The PDK used here is IHP SG13G2 with a modified .lib file: the timing, capacitance and power values were changed, while the .lef, .gds and wire RC files are unchanged. All results below are for the modified .lib, and differ from what the original PDK gives.

### src/rtl/booth_r4_mult_param.sv
// Iterative radix-4 Booth multiplier (signed/unsigned) with start/ready handshake and exact overflow.
// Optional high product half output enabled by defining FULL_PRODUCT_EN.
module booth_r4_mult_param #(
  parameter int WIDTH = 32
) (
  input  logic             clk,
  input  logic             rst_n,
  input  logic             start,
  input  logic [WIDTH-1:0] a,
  input  logic [WIDTH-1:0] b,
  input  logic             is_signed,
  output logic             busy,
  output logic             ready,
  output logic [WIDTH-1:0] product,
  output logic             overflow
`ifdef FULL_PRODUCT_EN
  ,
  output logic [WIDTH-1:0] product_hi
`endif
);

  localparam int ITER = WIDTH / 2 + 1;
  localparam int XW   = WIDTH + 2;
  localparam int AW   = WIDTH + 4;
  localparam int CW   = $clog2(ITER);

  typedef enum logic [1:0] {
    IDLE = 2'd0,
    CALC = 2'd1,
    DONE = 2'd2
  } state_t;

  state_t            state_r;
  logic [AW-1:0]     acc_r;
  logic [XW-1:0]     m_r;
  logic [XW-1:0]     mcand_r;
  logic              guard_r;
  logic              sgn_r;
  logic [CW-1:0]     cnt_r;
  logic              busy_r;
  logic              ready_r;
  logic [WIDTH-1:0]  product_r;
  logic              overflow_r;
`ifdef FULL_PRODUCT_EN
  logic [WIDTH-1:0]  product_hi_r;
`endif

  logic [AW-1:0]           sel_s;
  logic [AW-1:0]           sum_s;
  logic signed [AW+XW-1:0] pair_s;
  logic [2*WIDTH-1:0]      full_s;

  function automatic logic [XW-1:0] ext_f(input logic [WIDTH-1:0] x, input logic sgn);
    if (sgn) begin
      return {{2{x[WIDTH-1]}}, x};
    end else begin
      return {2'b00, x};
    end
  endfunction

  function automatic logic ovf_f(input logic [2*WIDTH-1:0] p, input logic sgn);
    if (sgn) begin
      return !((&p[2*WIDTH-1:WIDTH-1]) || (~|p[2*WIDTH-1:WIDTH-1]));
    end else begin
      return |p[2*WIDTH-1:WIDTH];
    end
  endfunction

  // Booth digit selection from {m[1], m[0], guard}, widened so +/-2A never wraps
  always_comb begin
    sel_s = '0;
    case ({m_r[1:0], guard_r})
      3'b001, 3'b010: sel_s = {{2{mcand_r[XW-1]}}, mcand_r};
      3'b011:         sel_s = {mcand_r[XW-1], mcand_r, 1'b0};
      3'b100:         sel_s = -({mcand_r[XW-1], mcand_r, 1'b0});
      3'b101, 3'b110: sel_s = -({{2{mcand_r[XW-1]}}, mcand_r});
      default:        sel_s = '0;
    endcase
  end

  // Accumulate then arithmetic-shift the {acc, m} pair right by one Booth digit
  always_comb begin
    sum_s  = acc_r + sel_s;
    pair_s = $signed({sum_s, m_r}) >>> 2'd2;
    full_s = pair_s[2*WIDTH-1:0];
  end

  // Control FSM, datapath registers and registered outputs
  always_ff @(posedge clk or negedge rst_n) begin
    if (!rst_n) begin
      state_r      <= IDLE;
      acc_r        <= '0;
      m_r          <= '0;
      mcand_r      <= '0;
      guard_r      <= 1'b0;
      sgn_r        <= 1'b0;
      cnt_r        <= '0;
      busy_r       <= 1'b0;
      ready_r      <= 1'b0;
      product_r    <= '0;
      overflow_r   <= 1'b0;
`ifdef FULL_PRODUCT_EN
      product_hi_r <= '0;
`endif
    end else begin
      case (state_r)
        IDLE, DONE: begin
          ready_r <= 1'b0;
          if (start) begin
            mcand_r <= ext_f(a, is_signed);
            m_r     <= ext_f(b, is_signed);
            sgn_r   <= is_signed;
            acc_r   <= '0;
            guard_r <= 1'b0;
            cnt_r   <= '0;
            busy_r  <= 1'b1;
            state_r <= CALC;
          end else begin
            busy_r  <= 1'b0;
            state_r <= IDLE;
          end
        end
        CALC: begin
          acc_r   <= pair_s[AW+XW-1:XW];
          m_r     <= pair_s[XW-1:0];
          guard_r <= m_r[1];
          cnt_r   <= cnt_r + CW'(1);
          if (cnt_r == CW'(ITER - 1)) begin
            busy_r       <= 1'b0;
            ready_r      <= 1'b1;
            product_r    <= full_s[WIDTH-1:0];
            overflow_r   <= ovf_f(full_s, sgn_r);
`ifdef FULL_PRODUCT_EN
            product_hi_r <= full_s[2*WIDTH-1:WIDTH];
`endif
            state_r      <= DONE;
          end else begin
            ready_r <= 1'b0;
          end
        end
        default: begin
          busy_r  <= 1'b0;
          ready_r <= 1'b0;
          state_r <= IDLE;
        end
      endcase
    end
  end

  assign busy     = busy_r;
  assign ready    = ready_r;
  assign product  = product_r;
  assign overflow = overflow_r;
`ifdef FULL_PRODUCT_EN
  assign product_hi = product_hi_r;
`endif

endmodule
### config.mk
export PLATFORM = ihp-sg13g2
export DESIGN_NAME = booth_r4_mult_param
export DESIGN_NICKNAME = d
export VERILOG_FILES = /design/src/rtl/booth_r4_mult_param.sv
export SDC_FILE = /design/constraint.sdc
export NUM_CORES = 1
export LEC_CHECK = 0
export BUFFER_PORTS_ARGS = -buffer_cell sg13g2_buf_4
export CORE_MARGIN = 24
export CORE_UTILIZATION = 49
export DETAILED_ROUTE_END_ITERATION = 10
export HOLD_SLACK_MARGIN = 0.15
export LIB_FILES = /design/modified/sg13g2_stdcell_typ_1p20V_25C.lib
export PLACE_DENSITY = 0.66
export SLEW_MARGIN = 20
export SYNTH_ARGS = -nofsm -noshare
export SYNTH_HDL_FRONTEND = slang
export SYNTH_SLANG_ARGS = --single-unit
### constraint.sdc
create_clock -name clk -period 12.2 [get_ports clk]
set_input_delay 1.22 -clock clk [delete_from_list [all_inputs] [get_ports clk]]
set_output_delay 1.22 -clock clk [all_outputs]
set_load 0.02 [all_outputs]
### ihp-sg13g2_excerpts/config.mk
# From ihp-sg13g2/config.mk (excerpt)
# The design's config.mk overrides what is set with ?=.
export DONT_USE_CELLS += \
sg13g2_lgcp_1 \
sg13g2_sighold \
sg13g2_slgcp_1 \
sg13g2_dfrbp_2
export IO_PLACER_V ?= Metal2
export IO_PLACER_H ?= Metal3
export MIN_ROUTING_LAYER    ?= Metal2
export MAX_ROUTING_LAYER    ?= Metal5
### ihp-sg13g2_excerpts/tech.lef
# From ihp-sg13g2/lef/sg13g2_tech.lef (excerpt)
LAYER Metal1
  TYPE ROUTING ;
  DIRECTION HORIZONTAL ;
  PITCH 0.42 ;
  WIDTH 0.16 ;
END Metal1
LAYER Metal2
  TYPE ROUTING ;
  DIRECTION VERTICAL ;
  PITCH 0.48 ;
  WIDTH 0.20 ;
END Metal2
LAYER Metal3
  TYPE ROUTING ;
  DIRECTION HORIZONTAL ;
  PITCH 0.42 ;
  WIDTH 0.20 ;
END Metal3
LAYER Metal4
  TYPE ROUTING ;
  DIRECTION VERTICAL ;
  PITCH 0.48 ;
  WIDTH 0.20 ;
END Metal4
LAYER Metal5
  TYPE ROUTING ;
  DIRECTION HORIZONTAL ;
  PITCH 0.42 ;
  WIDTH 0.20 ;
END Metal5
# From ihp-sg13g2/lef/sg13g2_stdcell.lef (excerpt)
SITE CoreSite
  CLASS CORE ;
  SIZE 0.48 BY 3.78 ;
END CoreSite
### ihp-sg13g2_excerpts/setRC.tcl
# From ihp-sg13g2/setRC.tcl (excerpt)
# Resistance in kohm and capacitance in pF, per um of wire. Final timing uses extracted values instead.
set_layer_rc -layer Metal2 -resistance 2.53519E-03 -capacitance 1.69121E-04
set_layer_rc -layer Metal3 -resistance 1.54329E-03 -capacitance 1.82832E-04
set_layer_rc -layer Metal4 -resistance 6.31424E-04 -capacitance 1.66454E-04
set_layer_rc -layer Metal5 -resistance 6.84051E-04 -capacitance 8.57431E-05
set_wire_rc -signal -resistance 2.07259E-03 -capacitance 1.73072E-04
set_wire_rc -clock -resistance 2.48603E-03 -capacitance 1.44812E-04
### ihp-sg13g2_excerpts/modified/cells.lib
/* modified .lib: these are not the original PDK's values */
/* An excerpt, not the whole library; the values are the modified ones that the flow read. Cells:
   for some kinds of gate, the type with the most total area after synthesis of the first run. Some
   cells of the worst setup path after layout of the first run are included. Some of that path's
   arcs have their delay table, with only the index points near the path's slews and loads. Where
   several tables fit an arc's edges, the slowest sets its delay; tables that set no delay on this
   path are left out. The other tables are samples, cut to their first index points. Everything else
   is left out. */
/* /design/modified/sg13g2_stdcell_typ_1p20V_25C.lib (modified) */
library (sg13g2_stdcell_typ_1p20V_25C) {
  delay_model : table_lookup;
  capacitive_load_unit (1,pf);
  leakage_power_unit : "1pW";
  time_unit : "1ns";
  voltage_unit : "1V";
  input_threshold_pct_fall : 50;
  input_threshold_pct_rise : 50;
  nom_voltage : 1.2;
  output_threshold_pct_fall : 50;
  output_threshold_pct_rise : 50;
  slew_lower_threshold_pct_fall : 20;
  slew_lower_threshold_pct_rise : 20;
  slew_upper_threshold_pct_fall : 80;
  slew_upper_threshold_pct_rise : 80;
  power_lut_template (POWER_7x7ds1) {
    variable_1 : input_transition_time;
    variable_2 : total_output_net_capacitance;
  }
  lu_table_template (TIMING_DELAY_7x7ds1) {
    variable_1 : input_net_transition;
    variable_2 : total_output_net_capacitance;
  }
  power_lut_template (passive_POWER_7x1ds1) {
    variable_1 : input_transition_time;
  }
  cell (sg13g2_a221oi_1) {
    area : 14.5152;
    pin (Y) {
      direction : "output";
      function : "!((A1*A2)+(B1*B2)+C1)";
      timing () {
        related_pin : "A2";
        timing_sense : negative_unate;
        timing_type : combinational;
        when : "(A1 * !B1 * !B2 * !C1)";
        cell_fall (TIMING_DELAY_7x7ds1) {
          index_1 ("0.174, 0.3294, 0.6408");
          index_2 ("0.0234, 0.039");
          values ( \
            "0.289376, 0.376041", \
            "0.361272, 0.456652", \
            "0.47598, 0.589857" \
          );
        }
      }
    }
    pin (A1) {
      direction : "input";
      capacitance : 0.00281822;
    }
    pin (A2) {
      direction : "input";
      capacitance : 0.00285235;
    }
    pin (B1) {
      direction : "input";
      capacitance : 0.0027783;
    }
    pin (B2) {
      direction : "input";
      capacitance : 0.00286956;
    }
    pin (C1) {
      direction : "input";
      capacitance : 0.0027131;
    }
  }
  cell (sg13g2_a22oi_1) {
    area : 10.8486;
    cell_leakage_power : 169.415;
    pin (Y) {
      direction : "output";
      function : "!((A1*A2)+(B1*B2))";
    }
    pin (A1) {
      direction : "input";
      capacitance : 0.00294843;
    }
    pin (A2) {
      direction : "input";
      capacitance : 0.00294091;
    }
    pin (B1) {
      direction : "input";
      capacitance : 0.00288598;
    }
    pin (B2) {
      direction : "input";
      capacitance : 0.00286462;
    }
  }
  cell (sg13g2_and2_1) {
    area : 9.072;
    cell_leakage_power : 127.977;
    pin (X) {
      direction : "output";
      function : "(A*B)";
    }
    pin (A) {
      direction : "input";
      capacitance : 0.00203405;
    }
    pin (B) {
      direction : "input";
      capacitance : 0.0020289;
    }
  }
  cell (sg13g2_and3_1) {
    area : 12.7008;
    pin (X) {
      direction : "output";
      function : "(A*B*C)";
      timing () {
        related_pin : "C";
        timing_sense : positive_unate;
        timing_type : combinational;
        cell_rise (TIMING_DELAY_7x7ds1) {
          index_1 ("0.174, 0.3294, 0.6408");
          index_2 ("0.001, 0.0234, 0.039");
          values ( \
            "0.236807, 0.356884, 0.425487", \
            "0.285944, 0.410652, 0.479255", \
            "0.356782, 0.491226, 0.560482" \
          );
        }
      }
    }
    pin (A) {
      direction : "input";
      capacitance : 0.00202858;
    }
    pin (B) {
      direction : "input";
      capacitance : 0.00201153;
    }
    pin (C) {
      direction : "input";
      capacitance : 0.00201798;
    }
  }
  cell (sg13g2_buf_1) {
    area : 7.2576;
    cell_leakage_power : 202.983;
    pin (X) {
      direction : "output";
      function : "A";
      timing () {
        related_pin : "A";
        timing_sense : positive_unate;
        timing_type : combinational;
        cell_fall (TIMING_DELAY_7x7ds1) {
          index_1 ("0.0186, 0.0966, 0.174, 0.3294, 0.6408");
          index_2 ("0.0234, 0.039");
          values ( \
            "0.165073, 0.218444", \
            "0.217468, 0.27094", \
            "0.2501, 0.303739", \
            "0.297721, 0.351215", \
            "0.363026, 0.416573" \
          );
        }
      }
    }
    pin (A) {
      direction : "input";
      capacitance : 0.00244446;
    }
  }
  cell (sg13g2_dfrbpq_1) {
    area : 48.9888;
    cell_leakage_power : 699.407;
    pin (Q) {
      direction : "output";
      function : "IQ";
      timing () {
        related_pin : "CLK";
        timing_sense : non_unate;
        timing_type : rising_edge;
        cell_fall (TIMING_DELAY_7x7ds1) {
          index_1 ("0.0186, 0.0966");
          index_2 ("0.0234, 0.039, 0.0648, 0.108");
          values ( \
            "0.340862, 0.397282, 0.4904, 0.646218", \
            "0.40237, 0.459013, 0.552083, 0.707655" \
          );
        }
      }
    }
    pin (CLK) {
      direction : "input";
      capacitance : 0.00221574;
      internal_power () {
        rise_power (passive_POWER_7x1ds1) {
          index_1 ("0.0186, 0.0966, 0.174");
          values ( \
            "0.0119305, 0.0115133, 0.0115419" \
          );
        }
      }
    }
    pin (D) {
      direction : "input";
      capacitance : 0.0011357;
    }
    pin (RESET_B) {
      direction : "input";
      capacitance : 0.00406933;
    }
    ff (IQ,IQN) {
      clear : "RESET_B'";
      clocked_on : "CLK";
      next_state : "D";
    }
  }
  cell (sg13g2_inv_1) {
    area : 5.4432;
    cell_leakage_power : 81.2741;
    pin (Y) {
      direction : "output";
      function : "!(A)";
      timing () {
        related_pin : "A";
        timing_sense : negative_unate;
        timing_type : combinational;
        cell_rise (TIMING_DELAY_7x7ds1) {
          index_1 ("0.0186, 0.0966");
          index_2 ("0.001, 0.0234, 0.039");
          values ( \
            "0.0230325, 0.0950845, 0.143513", \
            "0.0446134, 0.142664, 0.193023" \
          );
        }
      }
    }
    pin (A) {
      direction : "input";
      capacitance : 0.00223661;
    }
  }
  cell (sg13g2_mux2_1) {
    area : 18.144;
    cell_leakage_power : 399.069;
    pin (X) {
      direction : "output";
      function : "(!S*A0)+(S*A1)";
      timing () {
        related_pin : "A0";
        timing_sense : positive_unate;
        timing_type : combinational;
        cell_rise (TIMING_DELAY_7x7ds1) {
          index_1 ("0.0186, 0.0966, 0.174");
          index_2 ("0.001, 0.0234, 0.039");
          values ( \
            "0.108867, 0.206182, 0.267351", \
            "0.157805, 0.255578, 0.31688", \
            "0.191107, 0.290111, 0.35161" \
          );
        }
      }
      internal_power () {
        related_pin : "S";
        rise_power (POWER_7x7ds1) {
          index_1 ("0.0186, 0.0966");
          index_2 ("0.001, 0.0234, 0.039");
          values ( \
            "0.00816909, 0.00851163, 0.00853638", \
            "0.00808689, 0.00841206, 0.00846462" \
          );
        }
      }
    }
    pin (A0) {
      direction : "input";
      capacitance : 0.00214102;
    }
    pin (A1) {
      direction : "input";
      capacitance : 0.00222115;
    }
    pin (S) {
      direction : "input";
      capacitance : 0.00388874;
    }
  }
  cell (sg13g2_nand2_1) {
    area : 7.2576;
    cell_leakage_power : 105.619;
    pin (Y) {
      direction : "output";
      function : "!(A*B)";
      internal_power () {
        related_pin : "B";
        rise_power (POWER_7x7ds1) {
          index_1 ("0.0186, 0.0966");
          index_2 ("0.001, 0.0234, 0.039");
          values ( \
            "0.00278132, 0.00299168, 0.00295649", \
            "0.0025638, 0.00279759, 0.002805" \
          );
        }
      }
    }
    pin (A) {
      direction : "input";
      capacitance : 0.00277049;
    }
    pin (B) {
      direction : "input";
      capacitance : 0.002859;
    }
  }
  cell (sg13g2_nand3_1) {
    area : 9.072;
    pin (Y) {
      direction : "output";
      function : "!(A*B*C)";
      timing () {
        related_pin : "B";
        timing_sense : negative_unate;
        timing_type : combinational;
        cell_fall (TIMING_DELAY_7x7ds1) {
          index_1 ("0.3294, 0.6408");
          index_2 ("0.001, 0.0234");
          values ( \
            "0.137473, 0.354806", \
            "0.174292, 0.455042" \
          );
        }
      }
    }
    pin (A) {
      direction : "input";
      capacitance : 0.00276458;
    }
    pin (B) {
      direction : "input";
      capacitance : 0.00288911;
    }
    pin (C) {
      direction : "input";
      capacitance : 0.00286;
    }
  }
  cell (sg13g2_nor2_1) {
    area : 7.2576;
    cell_leakage_power : 151.75;
    pin (Y) {
      direction : "output";
      function : "!(A+B)";
    }
    pin (A) {
      direction : "input";
      capacitance : 0.00322312;
    }
    pin (B) {
      direction : "input";
      capacitance : 0.0030942;
    }
  }
  cell (sg13g2_nor3_1) {
    area : 9.072;
    pin (Y) {
      direction : "output";
      function : "!(A+B+C)";
      timing () {
        related_pin : "C";
        timing_sense : negative_unate;
        timing_type : combinational;
        cell_fall (TIMING_DELAY_7x7ds1) {
          index_1 ("0.0966, 0.174, 0.3294, 0.6408");
          index_2 ("0.001, 0.0234");
          values ( \
            "0.0716093, 0.180359", \
            "0.0903136, 0.232218", \
            "0.113549, 0.309399", \
            "0.142128, 0.421538" \
          );
        }
      }
    }
    pin (A) {
      direction : "input";
      capacitance : 0.00319164;
    }
    pin (B) {
      direction : "input";
      capacitance : 0.0032036;
    }
    pin (C) {
      direction : "input";
      capacitance : 0.00307269;
    }
  }
  cell (sg13g2_o21ai_1) {
    area : 9.072;
    cell_leakage_power : 138.038;
    pin (Y) {
      direction : "output";
      function : "!((A1+A2)*B1)";
      timing () {
        related_pin : "A2";
        timing_sense : negative_unate;
        timing_type : combinational;
        cell_rise (TIMING_DELAY_7x7ds1) {
          index_1 ("0.0966, 0.174, 0.3294, 0.6408");
          index_2 ("0.001, 0.0234");
          values ( \
            "0.158215, 0.453586", \
            "0.195376, 0.516231", \
            "0.248987, 0.632686", \
            "0.328111, 0.818617" \
          );
        }
      }
    }
    pin (A1) {
      direction : "input";
      capacitance : 0.00316926;
    }
    pin (A2) {
      direction : "input";
      capacitance : 0.00314016;
    }
    pin (B1) {
      direction : "input";
      capacitance : 0.00301705;
    }
  }
  cell (sg13g2_or4_1) {
    area : 14.5152;
    cell_leakage_power : 130.314;
    pin (X) {
      direction : "output";
      function : "(A+B+C+D)";
      timing () {
        related_pin : "A";
        timing_sense : positive_unate;
        timing_type : combinational;
        cell_rise (TIMING_DELAY_7x7ds1) {
          index_1 ("0.0186, 0.0966");
          index_2 ("0.001, 0.0234, 0.039");
          values ( \
            "0.115511, 0.234597, 0.310153", \
            "0.189177, 0.308002, 0.383584" \
          );
        }
      }
    }
    pin (A) {
      direction : "input";
      capacitance : 0.00207028;
    }
    pin (B) {
      direction : "input";
      capacitance : 0.00199772;
    }
    pin (C) {
      direction : "input";
      capacitance : 0.00197151;
    }
    pin (D) {
      direction : "input";
      capacitance : 0.00190583;
    }
  }
  cell (sg13g2_xnor2_1) {
    area : 14.5152;
    cell_leakage_power : 296.046;
    pin (Y) {
      direction : "output";
      function : "!(A^B)";
      timing () {
        related_pin : "A";
        timing_sense : non_unate;
        timing_type : combinational;
        cell_rise (TIMING_DELAY_7x7ds1) {
          index_1 ("0.0186, 0.0966, 0.174");
          index_2 ("0.001, 0.0234");
          values ( \
            "0.0625555, 0.214377", \
            "0.0942285, 0.25137", \
            "0.113904, 0.283322" \
          );
        }
      }
    }
    pin (A) {
      direction : "input";
      capacitance : 0.00477852;
    }
    pin (B) {
      direction : "input";
      capacitance : 0.00432506;
    }
  }
}
The following results are with the modified .lib, not the original.
### Word-level counts from Yosys, hierarchy flattened

Cells that the tools add are included.

* register bits: 148
* output and inout port bits: 35
* word-level logic and storage cells: 60
* bits of input ports: 68

* multiplexer cells: 20
* reduce and logical (&&, ||, !) cells: 14
* add/subtract/negate cells: 4
* equal/unequal tests: 11

Operators with widths (count)
* one-hot mux 36 bit (4 select lines): 1
* 2-to-1 mux 34 bit: 3
* negation 36 bit: 2
* one-hot mux 36 bit (2 select lines): 1
* one-hot mux 34 bit (2 select lines): 1
* adder 36 bit: 1
* 2-to-1 mux 36 bit: 1
* AND reduction 33 bit: 1
* OR reduction 33 bit: 1
* OR reduction 32 bit: 1
* one-hot mux 5 bit (2 select lines): 1
* equality test 3 bit, second input constant: 3
* 2-to-1 mux 1 bit: 7
* equality test 3 x 2 -> 1 bit, second input constant: 2
* AND reduction 2 bit: 3
* OR reduction 2 bit: 3
* adder 5 x 1 -> 5 bit, second input constant: 1
* equality test 5 bit, second input constant: 1
* 2-to-1 mux 5 bit: 1
* != test 2 bit, second input constant: 2
* one-hot mux 1 bit (2 select lines): 2
* one-hot mux 2 bit (2 select lines): 1
* equality test 3 x 1 -> 1 bit, second input constant: 1
* equality test 2 x 1 -> 1 bit, second input constant: 1
* 6 further kinds: 7

### Logic depth before layout (Yosys ltp)

Gate-level depths: netlist of the first run.

* depth after elaboration: 9
* gate-level depth with buffers: 24
* gate-level depth less buffers: 18

### Worst setup path after synthesis of the first run

OpenSTA, ideal clock, no wires.

* kind: register -> register
* start: register mcand_r[4]
* end: register acc_r[31]
* data required time: 11983 ps
* path buffers: 5
* library setup time: 217 ps
* arrival: 4980 ps
* clock period less this slack: 5197 ps
* setup slack: 7003 ps
* stages on the path, launching flop included: 24
* cells stage by stage: dfrbpq_1 buf_4 or4_1 buf_4 or4_1 buf_4 or3_1 a221oi_1 nor3_2 o21ai_1 a21o_1 and3_2 buf_8 nand4_1 o21ai_1 or4_1 a22oi_1 buf_4 o21ai_1 and2_1 a221oi_1 nor2b_2 mux2_1 or4_1

* longest elaborated chain between the ends: 4
* elaborated cells between the ends (all ways): 5
* those cells by class: add/sub (3); mux (2)

Ends and longest elaborated chain
* start, declared: line 36 `logic [XW-1:0] mcand_r;`
* start signal, assigned: line 110 `mcand_r <= ext_f(a, is_signed);`
* negation 36 bit (on tied branches): line 76, 75
* one-hot mux 36 bit (4 select lines) (*): line 72 `case ({m_r[1:0], guard_r})`
* adder 36 bit (*): line 83 `sum_s = acc_r + sel_s;`
* one-hot mux 36 bit (2 select lines) (*): line 106 `case (state_r)`
* end signal, assigned: line 124 `acc_r <= pair_s[AW+XW-1:XW];`
* end, declared: line 34 `logic [AW-1:0] acc_r;`

Mark *: on every way between the ends. The rest lies on a longest branch, timed or not.
A chain may end at the register's enable or synchronous reset.

### Worst setup path in the final report of the first run

* start: register guard_r
* end: register overflow_r (netlist: overflow)

* longest elaborated chain between the ends: 9
* elaborated cells between the ends (all ways): 17
* those cells by class: add/sub (1); eq/ne (6); mux (2); reduce/logical (8)

Ends and longest elaborated chain
* start, declared: line 37 `logic guard_r;`
* start signal, assigned: line 126 `guard_r <= m_r[1];`
* equality test 3 bit (tied with other cells): line 72
* OR reduction 2 bit: line 72
* one-hot mux 36 bit (4 select lines) (*): line 72
* adder 36 bit (*): line 83
* OR reduction 33 bit: line 63 `return !((&p[2*WIDTH-1:WIDTH-1]) || (~|p[2*WIDTH-1:WIDTH-1]));`
* logical NOT 1 bit: line 63
* logical OR 1 bit: line 63
* logical NOT 1 bit: line 63
* 2-to-1 mux 1 bit (*): line 62 `if (sgn) begin`
* end signal, assigned: line 132 `overflow_r <= ovf_f(full_s, sgn_r);`
* end, declared: line 43 `logic overflow_r;`

Marks and branches as above.

### Use of the excerpt's cells after synthesis of the first run

Cells by type
* dfrbpq_1: count 143, total area 7005.4 um^2
* nand2_1: count 193, total area 1400.7 um^2
* mux2_1: count 69, total area 1251.9 um^2
* o21ai_1: count 136, total area 1233.8 um^2
* a22oi_1: count 76, total area 824.5 um^2
* buf_1: count 94, total area 682.2 um^2
* nand3_1: count 74, total area 671.3 um^2
* a221oi_1: count 43, total area 624.2 um^2
* nor2_1: count 80, total area 580.6 um^2
* xnor2_1: count 40, total area 580.6 um^2
* inv_1: count 67, total area 364.7 um^2
* nor3_1: count 34, total area 308.4 um^2
* and2_1: count 28, total area 254.0 um^2
* or4_1: count 14, total area 203.2 um^2
* and3_1: count 12, total area 152.4 um^2
* types not in the excerpt (20): count 341, total area 3630.6 um^2
* all cells: count 1444, total area 19768.6 um^2

### Cell delays on the worst setup path of the routed design of the first run

Loads are pin plus wire capacitance. Wire resistance can move a delay away from a plain table lookup.

* kind: register -> register
* clock arrival at the launching flip-flop: 0.6244 ns

Arc by arc
* dfrbpq_1: timing arc CLK->Q, edge in and out rise->fall, wire delay to the input 0.0000 ns, slew at the input 0.0438 ns, load capacitance 0.0397 pF, arc delay 0.4193 ns
* buf_1: timing arc A->X, edge in and out fall->fall, wire delay to the input 0.0010 ns, slew at the input 0.2065 ns, load capacitance 0.0340 pF, arc delay 0.2964 ns
* buf_1: timing arc A->X, edge in and out fall->fall, wire delay to the input 0.0001 ns, slew at the input 0.1715 ns, load capacitance 0.0247 pF, arc delay 0.2533 ns
* nor2_2: timing arc B->Y, edge in and out fall->rise, wire delay to the input 0.0002 ns, slew at the input 0.1284 ns, load capacitance 0.0320 pF, arc delay 0.2588 ns
* nor4_1: timing arc C->Y, edge in and out rise->fall, wire delay to the input 0.0005 ns, slew at the input 0.2344 ns, load capacitance 0.0050 pF, arc delay 0.1553 ns
* nor4_1: timing arc A->Y, edge in and out fall->rise, wire delay to the input 0.0000 ns, slew at the input 0.1026 ns, load capacitance 0.0121 pF, arc delay 0.4148 ns
* nand3_1: timing arc B->Y, edge in and out rise->fall, wire delay to the input 0.0001 ns, slew at the input 0.4007 ns, load capacitance 0.0106 pF, arc delay 0.2448 ns
* a21oi_1: timing arc A2->Y, edge in and out fall->rise, wire delay to the input 0.0001 ns, slew at the input 0.1759 ns, load capacitance 0.0174 pF, arc delay 0.2667 ns
* a221oi_1: timing arc A2->Y, edge in and out rise->fall, wire delay to the input 0.0001 ns, slew at the input 0.2307 ns, load capacitance 0.0246 pF, arc delay 0.3226 ns
* o21ai_1: timing arc A1->Y, edge in and out fall->rise, wire delay to the input 0.0006 ns, slew at the input 0.2734 ns, load capacitance 0.0099 pF, arc delay 0.3685 ns
* and3_1: timing arc C->X, edge in and out rise->rise, wire delay to the input 0.0002 ns, slew at the input 0.2728 ns, load capacitance 0.0153 pF, arc delay 0.3466 ns
* a21oi_1: timing arc B1->Y, edge in and out rise->fall, wire delay to the input 0.0002 ns, slew at the input 0.1254 ns, load capacitance 0.0210 pF, arc delay 0.1589 ns
* o21ai_1: timing arc A2->Y, edge in and out fall->rise, wire delay to the input 0.0001 ns, slew at the input 0.2077 ns, load capacitance 0.0112 pF, arc delay 0.3598 ns
* and3_1: timing arc C->X, edge in and out rise->rise, wire delay to the input 0.0001 ns, slew at the input 0.3038 ns, load capacitance 0.0178 pF, arc delay 0.3708 ns
* o21ai_1: timing arc A1->Y, edge in and out rise->fall, wire delay to the input 0.0003 ns, slew at the input 0.1418 ns, load capacitance 0.0043 pF, arc delay 0.1791 ns
* a221oi_1: timing arc B1->Y, edge in and out fall->rise, wire delay to the input 0.0000 ns, slew at the input 0.1126 ns, load capacitance 0.0301 pF, arc delay 0.4998 ns
* nand3_1: timing arc A->Y, edge in and out rise->fall, wire delay to the input 0.0010 ns, slew at the input 0.5457 ns, load capacitance 0.0094 pF, arc delay 0.2551 ns
* nor4_1: timing arc C->Y, edge in and out fall->rise, wire delay to the input 0.0002 ns, slew at the input 0.2016 ns, load capacitance 0.0148 pF, arc delay 0.4764 ns
* nand4_1: timing arc D->Y, edge in and out rise->fall, wire delay to the input 0.0003 ns, slew at the input 0.4594 ns, load capacitance 0.0044 pF, arc delay 0.2304 ns
* nor4_1: timing arc D->Y, edge in and out fall->rise, wire delay to the input 0.0000 ns, slew at the input 0.1515 ns, load capacitance 0.0036 pF, arc delay 0.2140 ns
* nor3_1: timing arc C->Y, edge in and out rise->fall, wire delay to the input 0.0000 ns, slew at the input 0.2103 ns, load capacitance 0.0023 pF, arc delay 0.1046 ns

* arrival: 6.8256 ns
* data required time: 12.6104 ns
* setup slack: 5.7848 ns

The following results are with the modified .lib, not the original.
==> flow_summary.toml, run 1 <==
[critical_path]
critPathKind = "register to register"
worstPathRequired_ns = 12.61
crit_buf_inv = 2
cpMostUsedCell = "nor4_1"
critPathMaxStageDelay_ns = 0.50
cpLargestDelayFamily = "simple AND/OR/NAND/NOR gates"
crit_chain = "buf_1 -> buf_1 -> nor2_2 -> nor4_1 -> nor4_1 -> nand3_1 -> a21oi_1 -> a221oi_1 -> o21ai_1 -> and3_1 -> a21oi_1 -> o21ai_1 -> and3_1 -> o21ai_1 -> a221oi_1 -> nand3_1 -> nor4_1 -> nand4_1 -> nor4_1 -> nor3_1"
crit_path_max_fanout = 8
arrival_ns = 6.83
cp_slowest_cell = "a221oi_1"
cp-end-kind = "register"
cp-start-kind = "register"

[layout]
syn_to_final_growth_pct = 14.8
nNetsFinal = 1669
fill_cells = 2256
drive_gt1_share_pct = 10.2
fin_util_pct = 57.6
multiInputGateArea_um2 = 11200
antenna_cells = 0
regArea_um2 = 7010

[clock_network]
holdBufCountCts = 0
path_clk_slew_ns = 0.04
postCtsSetupBuffers = 0
cts-root-buf = "buf_8"
cts_tree = "built"
cts_buffers = 49
post_cts_resized = 0
cts.htree.levels = 5
clock_path_buffers = 3
cts_sinks = 143
worstSkewPairLatency_ns = 0.64

[route]
drc = 0
postRouteAntennaNets = 0
vias = 11000
routedWlPerCell_um = 28.3
vias_per_cell = 6.84
dr.pass1.iters = 5
wl_um = 45600
drt_iter0_markers = 744

[sta]
fin_crit_sh_pct = 52.6
final-setup-viol-count = 0
tightest_slew_ns = 0.674
grt_setup_unrepaired = "no"
hold_viol = 0
drv_slew = 0
timing.fmax_mhz = 156
post-route-min-period_ns = 6.42
slew_headroom_pct = 73.1
tns_ns = 0
drv_fanout = 1
finClkSkew_ns = 0.0237

[synth]
syn_inst = 1444
syn_area_per_cell_um2 = 13.7
synth_warnings = 1
synth_area_leaders = "dfrbpq_1, nand2_1, mux2_1"
synth_common_cells = "nand2_1, dfrbpq_1, o21ai_1"
synth_seq_area_share_pct = 35.4
synth_cell_types = 35
mappedNetlistArea_um2 = 19800
synth_ff_type = "dfrbpq_1"
yosys.area.top_type = "dfrbpq_1"
ys_seq_elements = 143
syn_nets = 1512
synth.top_cell.area_share_pct = 35.4
synthMostInstantiatedCell = "nand2_1"

[grt]
grt_max_degree = 17
antenna_found_initial = 0
grt_pass1_wl_um = 71900
gr-total-overflow = 0
grt_pass1_vias = 11100
grtUsageTotal_pct = 9.70

[floorplanning]
die_w_um = 249
die_h_um = 249
pin_count = 103
taps = 0
initial_core_util_pct = 50.1
rows = 52
core-area_um2 = 39400
die_area_um2 = 61900

[place]
dp_hpwl_um = 36000
gp_congestion = 0.511
port_buffers = 102

[hold_path]
hp-class = "register to register"

[flow_run]
max-cap-violations = 0

[run_status]
status = "complete, but fails checks"
violations = "max-fanout violations"
==> worst paths after layout <==
kind | from | to | slack [ns] | cells after the start
worst min-delay path | m_r[21] | m_r[21] | 0.46 | 2
worst min register to register | m_r[21] | m_r[21] | 0.46 | 2
worst max register to register | guard_r | overflow | 5.78 | 20
worst max-delay path | guard_r | overflow | 5.78 | 20
min in group asynchronous | rst_n | acc_r[34] | 0.92 | 1
max in group asynchronous | rst_n | m_r[5] | 9.38 | 6
==> worst min-delay path, delay by kind of cell (launching register included) <==
family | cells | cell delay (ns)
flops | 1 | 0.31
simple gates | 2 | 0.10
==> area by class of cell <==
class / instances / area share (%)
Timing Repair Buffer: 245 / 11.1
Sequential cell: 143 / 30.9
Clock buffer: 49 / 6.63
Multi-Input combinational cell: 1095 / 49.5
Inverter: 67 / 1.61
Clock inverter: 15 / 0.360
==> registers in the layout, indices dropped and copies added (netlist names) <==
name and flops:
mcand_r 33, overflow 1, product 32, sgn_r 1, m_r 34, acc_r 33, state_r 2, cnt_r 5
guard_r 1, ready 1
==> routing by layer <==
layer	wire (um)	track usage (%)	vias up	share of wire (%)
Metal1	-	-	5524	-
Metal4	1730	0	2	3.8
Metal3	21000	16.0	308	46
Metal2	22900	23.6	5213	50
Metal5	5	0	-	0.011
==> layout by cell type (no fill, tap or decap) <==
cell	n
nand2_1	193
dfrbpq_1	143
buf_1	143
o21ai_1	136
buf_4	102
a21oi_1	90
inv_1	82
nor2_1	80
a22oi_1	76
nand3_1	74
mux2_1	69
a221oi_1	43
xnor2_1	40
nor3_1	34
buf_8	33
nor2b_1	30
nand2b_1	28
and2_1	28
nor4_1	27
a21o_1	27
nand4_1	22
or2_1	19
buf_16	16
or4_1	14
or3_1	14
xor2_1	14
and3_1	12
nand3b_1	7
and4_1	5
nor3_2	4
nor4_2	3
nor2_2	3
a21oi_2	1
and3_2	1
nor2b_2	1
==> per-stage QoR <==
step	hold WS (ns)	setup WS, ns	std cells	instance area (um2)
2_1_floorplan	0.415	7.00	1444	19800
3_3_place_gp	0.442	6.06	1550	21100
3_5_place_dp	0.448	5.85	1550	21100
4_1_cts	0.465	5.83	1614	22700
5_1_grt	0.480	5.17	1614	22700
6_report	0.461	5.78	1614	22700
==> kinds of logic (layout without fill, tap and decap cells) <==
| family | after synthesis | after routing | synth area share, % |
|---|---|---|---|
| buffers and inverters | 206 | 376 | 7.79 |
| xor gates and xnor gates | 54 | 54 | 3.96 |
| DFF | 143 | 143 | 35.4 |
| and+or+nand+nor | 599 | 599 | 27.0 |
| AOI/OAI and AO/OA | 373 | 373 | 19.5 |
| muxes | 69 | 69 | 6.33 |
Power of run 1 is left out: the tool's default activity adds up to more than one toggle a clock period on the data nets, which glitch-free logic cannot reach.
==> inputs of run 2 (changes only) <==
--- a/config.mk
+++ b/config.mk
@@ -5,13 +5,14 @@
 export SDC_FILE = /design/constraint.sdc
 export NUM_CORES = 1
 export LEC_CHECK = 0
+export ABC_AREA = 1
 export BUFFER_PORTS_ARGS = -buffer_cell sg13g2_buf_4
 export CORE_MARGIN = 24
 export CORE_UTILIZATION = 49
 export DETAILED_ROUTE_END_ITERATION = 10
 export HOLD_SLACK_MARGIN = 0.15
 export LIB_FILES = /design/modified/sg13g2_stdcell_typ_1p20V_25C.lib
-export PLACE_DENSITY = 0.66
+export PLACE_DENSITY = 0.7
 export SLEW_MARGIN = 20
 export SYNTH_ARGS = -nofsm -noshare
 export SYNTH_HDL_FRONTEND = slang
==> constraint.sdc (replaced) <==
create_clock -name clk -period 5.4 [get_ports clk]
set_input_delay 0.54 -clock clk [delete_from_list [all_inputs] [get_ports clk]]
set_output_delay 0.54 -clock clk [all_outputs]
set_load 0.02 [all_outputs]
The following results are with the modified .lib, not the original.
==> flow_summary.toml, run 2 <==
[critical_path]
crit_path_max_fanout = 6
cp_slowest_cell = "dfrbpq_1"
cp-start-kind = "register"
cpLargestDelayFamily = "simple AND/OR/NAND/NOR gates"
cpMostUsedCell = "nand4_1"
arrival_ns = 5.18
critPathKind = "register to register"
cp-end-kind = "register"
crit_buf_inv = 7
worstPathRequired_ns = 5.84
reg2reg_setup_slack_ns = 0.66
regToRegStartpoint = "mcand_r[0]"
critPathMaxStageDelay_ns = 0.37
r2r-end = "acc_r[34]"
reg2regPathDepth = 30

[synth]
synth_common_cells = "nand2_1, inv_1, dfrbpq_1"
syn_area_per_cell_um2 = 12.8
yosys.area.top_type = "dfrbpq_1"
syn_nets = 1358
ys_seq_elements = 143
synthMostInstantiatedCell = "nand2_1"
synth_ff_type = "dfrbpq_1"
synth_cell_types = 29
mappedNetlistArea_um2 = 16600
syn_inst = 1290
synth_seq_area_share_pct = 42.3
synth_warnings = 1
synth_area_leaders = "dfrbpq_1, nand2_1, nand3_1"
synth.top_cell.area_share_pct = 42.3

[place]
dp_hpwl_um = 25900
post-place-ws_ns = 0.654
port_buffers = 102
dp_cells = 1430
gp_congestion = 0.531

[route]
vias = 8451
wl_um = 33200
drc = 0
dr.pass1.iters = 5
postRouteAntennaNets = 0
vias_per_cell = 5.56
drt_iter0_markers = 353
routedWlPerCell_um = 21.8

[clock_network]
cts_buffers = 49
clock_path_buffers = 3
cts_tree = "built"
post_cts_resized = 0
cts_sinks = 143
path_clk_slew_ns = 0.04
worstSkewPairLatency_ns = 0.63
cts.htree.levels = 5
cts-root-buf = "buf_8"

[floorplanning]
pin_count = 103
die_w_um = 232
taps = 0
initial_core_util_pct = 50.7
core-area_um2 = 32700
rows = 47
die_area_um2 = 53800
die_h_um = 232

[sta]
post-route-min-period_ns = 4.74
drv_slew = 0
worst_slack_ns = 0.659
drv_fanout = 1
timing.fmax_mhz = 211
grt_setup_unrepaired = "no"
finClkSkew_ns = 0.0125
fin_crit_sh_pct = 87.8
tns_ns = 0
slew_headroom_pct = 85.4
tightest_slew_ns = 0.366
hold_viol = 0
final-setup-viol-count = 0

[layout]
syn_to_final_growth_pct = 22.2
largest_reg_flops = 34
final_common_cell = "nand2_1"
reg_top3 = "m_r (34), acc_r (33), mcand_r (33)"
final_cell_mix = "nand2_1, inv_1, dfrbpq_1, nand3_1, buf_4"
nNetsFinal = 1576
drive_gt1_share_pct = 11.8
regMostFlops = "m_r"
final_cells = 1521
antenna_cells = 0
fill_cells = 1744

[grt]
gr-total-overflow = 0
antenna_found_initial = 0
gr-usage-metal2_pct = 20.0
grt.busiest_layer = "Metal2"
grt.metal4_usage_pct = 0
metal3_usage_pct = 13.3
grt_pass1_wl_um = 53600
grtUsageTotal_pct = 8.15
grt_pass1_vias = 8720
grt_max_degree = 17

[hold_path]
holdPathEnd = "mcand_r[27]"
min_path_cells = 3
hold_path.startpoint = "a[27]"
hp-class = "input pin to register"

[run_status]
violations = "max-fanout violations"
status = "complete, but fails checks"

[flow_run]
max-cap-violations = 0
==> run 2: cell count changes in the layout (fill, tap and decap cells not counted), sizes merged, moves of 45 or more <==
| cell | change |
|---|---|
| inv | +142 |
| buf | -57 |
| nand2 | +263 |
| o21ai | -50 |
| nor2 | -45 |
| a21oi | -78 |
| a22oi | -76 |
==> run 2: per-layer routing <==
layer,wire [um],share of wire (%)
Metal5,0,0
Metal4,873,2.6
Metal3,14700,44
Metal2,17600,53
==> run 2: worst min-delay path, stage by stage <==
cell,delay [ns]
buf_4,0.08
nand2_1,0.04
o21ai_1,0.07
==> run 2: area by class of cell <==
type                    instances  area, um2  share of cell area, %
multi-input cells             895       8020                   39.6
inverters                     209       1180                   5.83
flip-flops and latches        143       7010                   34.6
clock buffers                  49       1500                   7.42
repair buffers                210       2460                   12.2
clock inverters                15       81.6                  0.403
==> run 2: stage by stage <==
stage / hold slack [ns] / util, % / cell area, um2
final: 0.176 / 62.0 / 20300
after CTS: 0.150 / 61.4 / 20000
after detailed placement: 0.467 / 56.0 / 18300
after global placement: 0.453 / 56.0 / 18300
after floorplan: 0.427 / - / 16600
after global routing: 0.151 / 62.0 / 20300
==> run 2: worst max path at each step <==
stage | from | cells after the start | slack (ns) | to
2_1_floorplan | mcand_r[0] | 29 | 1.46 | acc_r[34]
3_3_place_gp | mcand_r[0] | 29 | 0.81 | acc_r[34]
3_5_place_dp | mcand_r[0] | 29 | 0.65 | acc_r[34]
4_1_cts | mcand_r[0] | 32 | 0.56 | overflow
5_1_grt | mcand_r[0] | 29 | 0.02 | acc_r[34]
6_report | mcand_r[0] | 30 | 0.66 | acc_r[34]
==> run 2: logic make-up after synthesis <==
group,Yosys count,share of synthesized area (%)
AOI/OAI and AO/OA,107,6.03
buffers and inverters,252,9.32
and+or+nand+nor,689,33.0
muxes,33,3.62
DFF,143,42.3
xor gates and xnor gates,66,5.78
==> run 2: repair_timing <==
action / in CTS / in global routing
hold endpoints to repair: 11 / 11
setup buffers: 0 / 5
setup endpoints to repair: 0 / 4
hold buffers: 11 / 11
Power of run 2 is left out for the same reason.
==> inputs of run 3 (changes only) <==
==> constraint.sdc (replaced) <==
create_clock -name clk -period 3.8 [get_ports clk]
set_input_delay 0.38 -clock clk [delete_from_list [all_inputs] [get_ports clk]]
set_output_delay 0.38 -clock clk [all_outputs]
set_load 0.02 [all_outputs]
The following results are with the modified .lib, not the original.
==> flow_summary.toml, run 3 (synthesis results as in run 2) <==
[sta]
timing.fmax_mhz = 232
grt_setup_unrepaired = "yes"
finClkSkew_ns = 0.0138
tightest_slew_ns = 0.370
slew_headroom_pct = 85.3
post-route-min-period_ns = 4.30
drv_slew = 0
whs_ns = 0.462
worst_slack_ns = -0.501
final-setup-viol-count = 11
hold_viol = 0
drv_fanout = 1
fin_crit_sh_pct = 113

[layout]
antenna_cells = 0
syn_to_final_growth_pct = 36.8
nNetsFinal = 1795
drive_gt1_share_pct = 17.0
final_common_cell = "nand2_1"
reg_top3 = "m_r (34), acc_r (33), mcand_r (33)"
final_cell_mix = "nand2_1, buf_1, inv_1, dfrbpq_1, nand3_1"
regMostFlops = "m_r"
fin_util_pct = 69.4
largest_reg_flops = 34
fill_cells = 1602

[critical_path]
cp_slowest_cell = "dfrbpq_2"
reg2regPathDepth = 31
critPathMaxStageDelay_ns = 0.31
cp-end-kind = "register"
worstPathRequired_ns = 4.23
critPathKind = "register to register"
arrival_ns = 4.73
cpMostUsedCell = "nand4_1"
cp-start-kind = "register"
crit_path_max_fanout = 4
reg2reg_setup_slack_ns = -0.50
regToRegStartpoint = "mcand_r[0]"
r2r-end = "acc_r[31]"

[route]
postRouteAntennaNets = 0
drc = 0
wl_metal2_um = 19700
vias_per_cell = 5.39
drt_iter0_markers = 464
dr.pass1.iters = 5
wl_um = 36600
routedWlPerCell_um = 21.0
highest_layer = "Metal4"
wl_metal4_um = 1500
vias = 9370
wl_metal3_um = 15400

[floorplanning]
die_h_um = 232
taps = 0
core-area_um2 = 32700
die_w_um = 232
pin_count = 103
initial_core_util_pct = 50.7
rows = 47
die_area_um2 = 53800

[hold_path]
holdPathEnd = "overflow"
min_path_cells = 2
hp-class = "register to register"
hold_path.startpoint = "overflow"

[place]
port_buffers = 102
post-place-ws_ns = -0.538
gp_congestion = 0.528
dp_hpwl_um = 26900

[run_status]
violations = "max-fanout violations, negative setup slack"
status = "complete, but fails checks"

[grt]
grt_pass1_vias = 9493
gr-total-overflow = 0
grt_pass1_wl_um = 58600
grtUsageTotal_pct = 8.97
grt_max_degree = 17
antenna_found_initial = 0

[clock_network]
cts_tree = "built"
path_clk_slew_ns = 0.04
cts.htree.levels = 5
cts_sinks = 143
cts_buffers = 49
clock_path_buffers = 3
worstSkewPairLatency_ns = 0.63
cts-root-buf = "buf_8"

[flow_run]
max-cap-violations = 0
run 3: worst max-delay path: cells and delay by family (launching register included):
kind          cells  cell delay, ns
xor+xnor          1            0.16
buf+inv          10            0.79
flops             1            0.31
simple gates     20            2.82
run 3: routing by layer:
metal / GRT usage, % / up-vias
Metal1: - / 5029
Metal4: 0.0965 / 0
Metal5: 0 / -
Metal3: 13.8 / 216
Metal2: 23.0 / 4125
run 3: stage by stage:
stage	instance area (um2)	instances	TNS, ns
after floorplan	16600	1290	-0.137
after global placement	19500	1588	-2.22
after detailed placement	19500	1588	-3.84
after CTS	22400	1733	-2.65
after global routing	22700	1740	-9.11
final	22700	1740	-3.29
run 3: layout make-up:
type                    instances  area (um2)  share of cell area (%)
repair buffers                429        4540                    20.0
multi-input cells             895        8320                    36.7
inverters                     209        1220                    5.38
clock buffers                  49        1500                    6.63
flip-flops and latches        143        7010                    30.9
clock inverters                15        81.6                   0.360
run 3: how the worst max path moves through the flow:
stage / end / cells past startpoint / start
floorplan: acc_r[34] / 30 / mcand_r[1]
global placement: acc_r[34] / 30 / mcand_r[1]
detailed placement: acc_r[34] / 32 / mcand_r[1]
CTS: acc_r[31] / 31 / mcand_r[0]
global route: acc_r[31] / 31 / mcand_r[0]
finish: acc_r[31] / 31 / mcand_r[0]
run 3: repair_timing:
item,4_1_cts,5_1_grt
endpoints found under the hold margin,70,0
resized for setup,52,54
setup buffers,17,13
setup endpoints to repair,12,19
pin swaps,36,41
hold buffers,67,0
Power of run 3 is left out for the same reason.
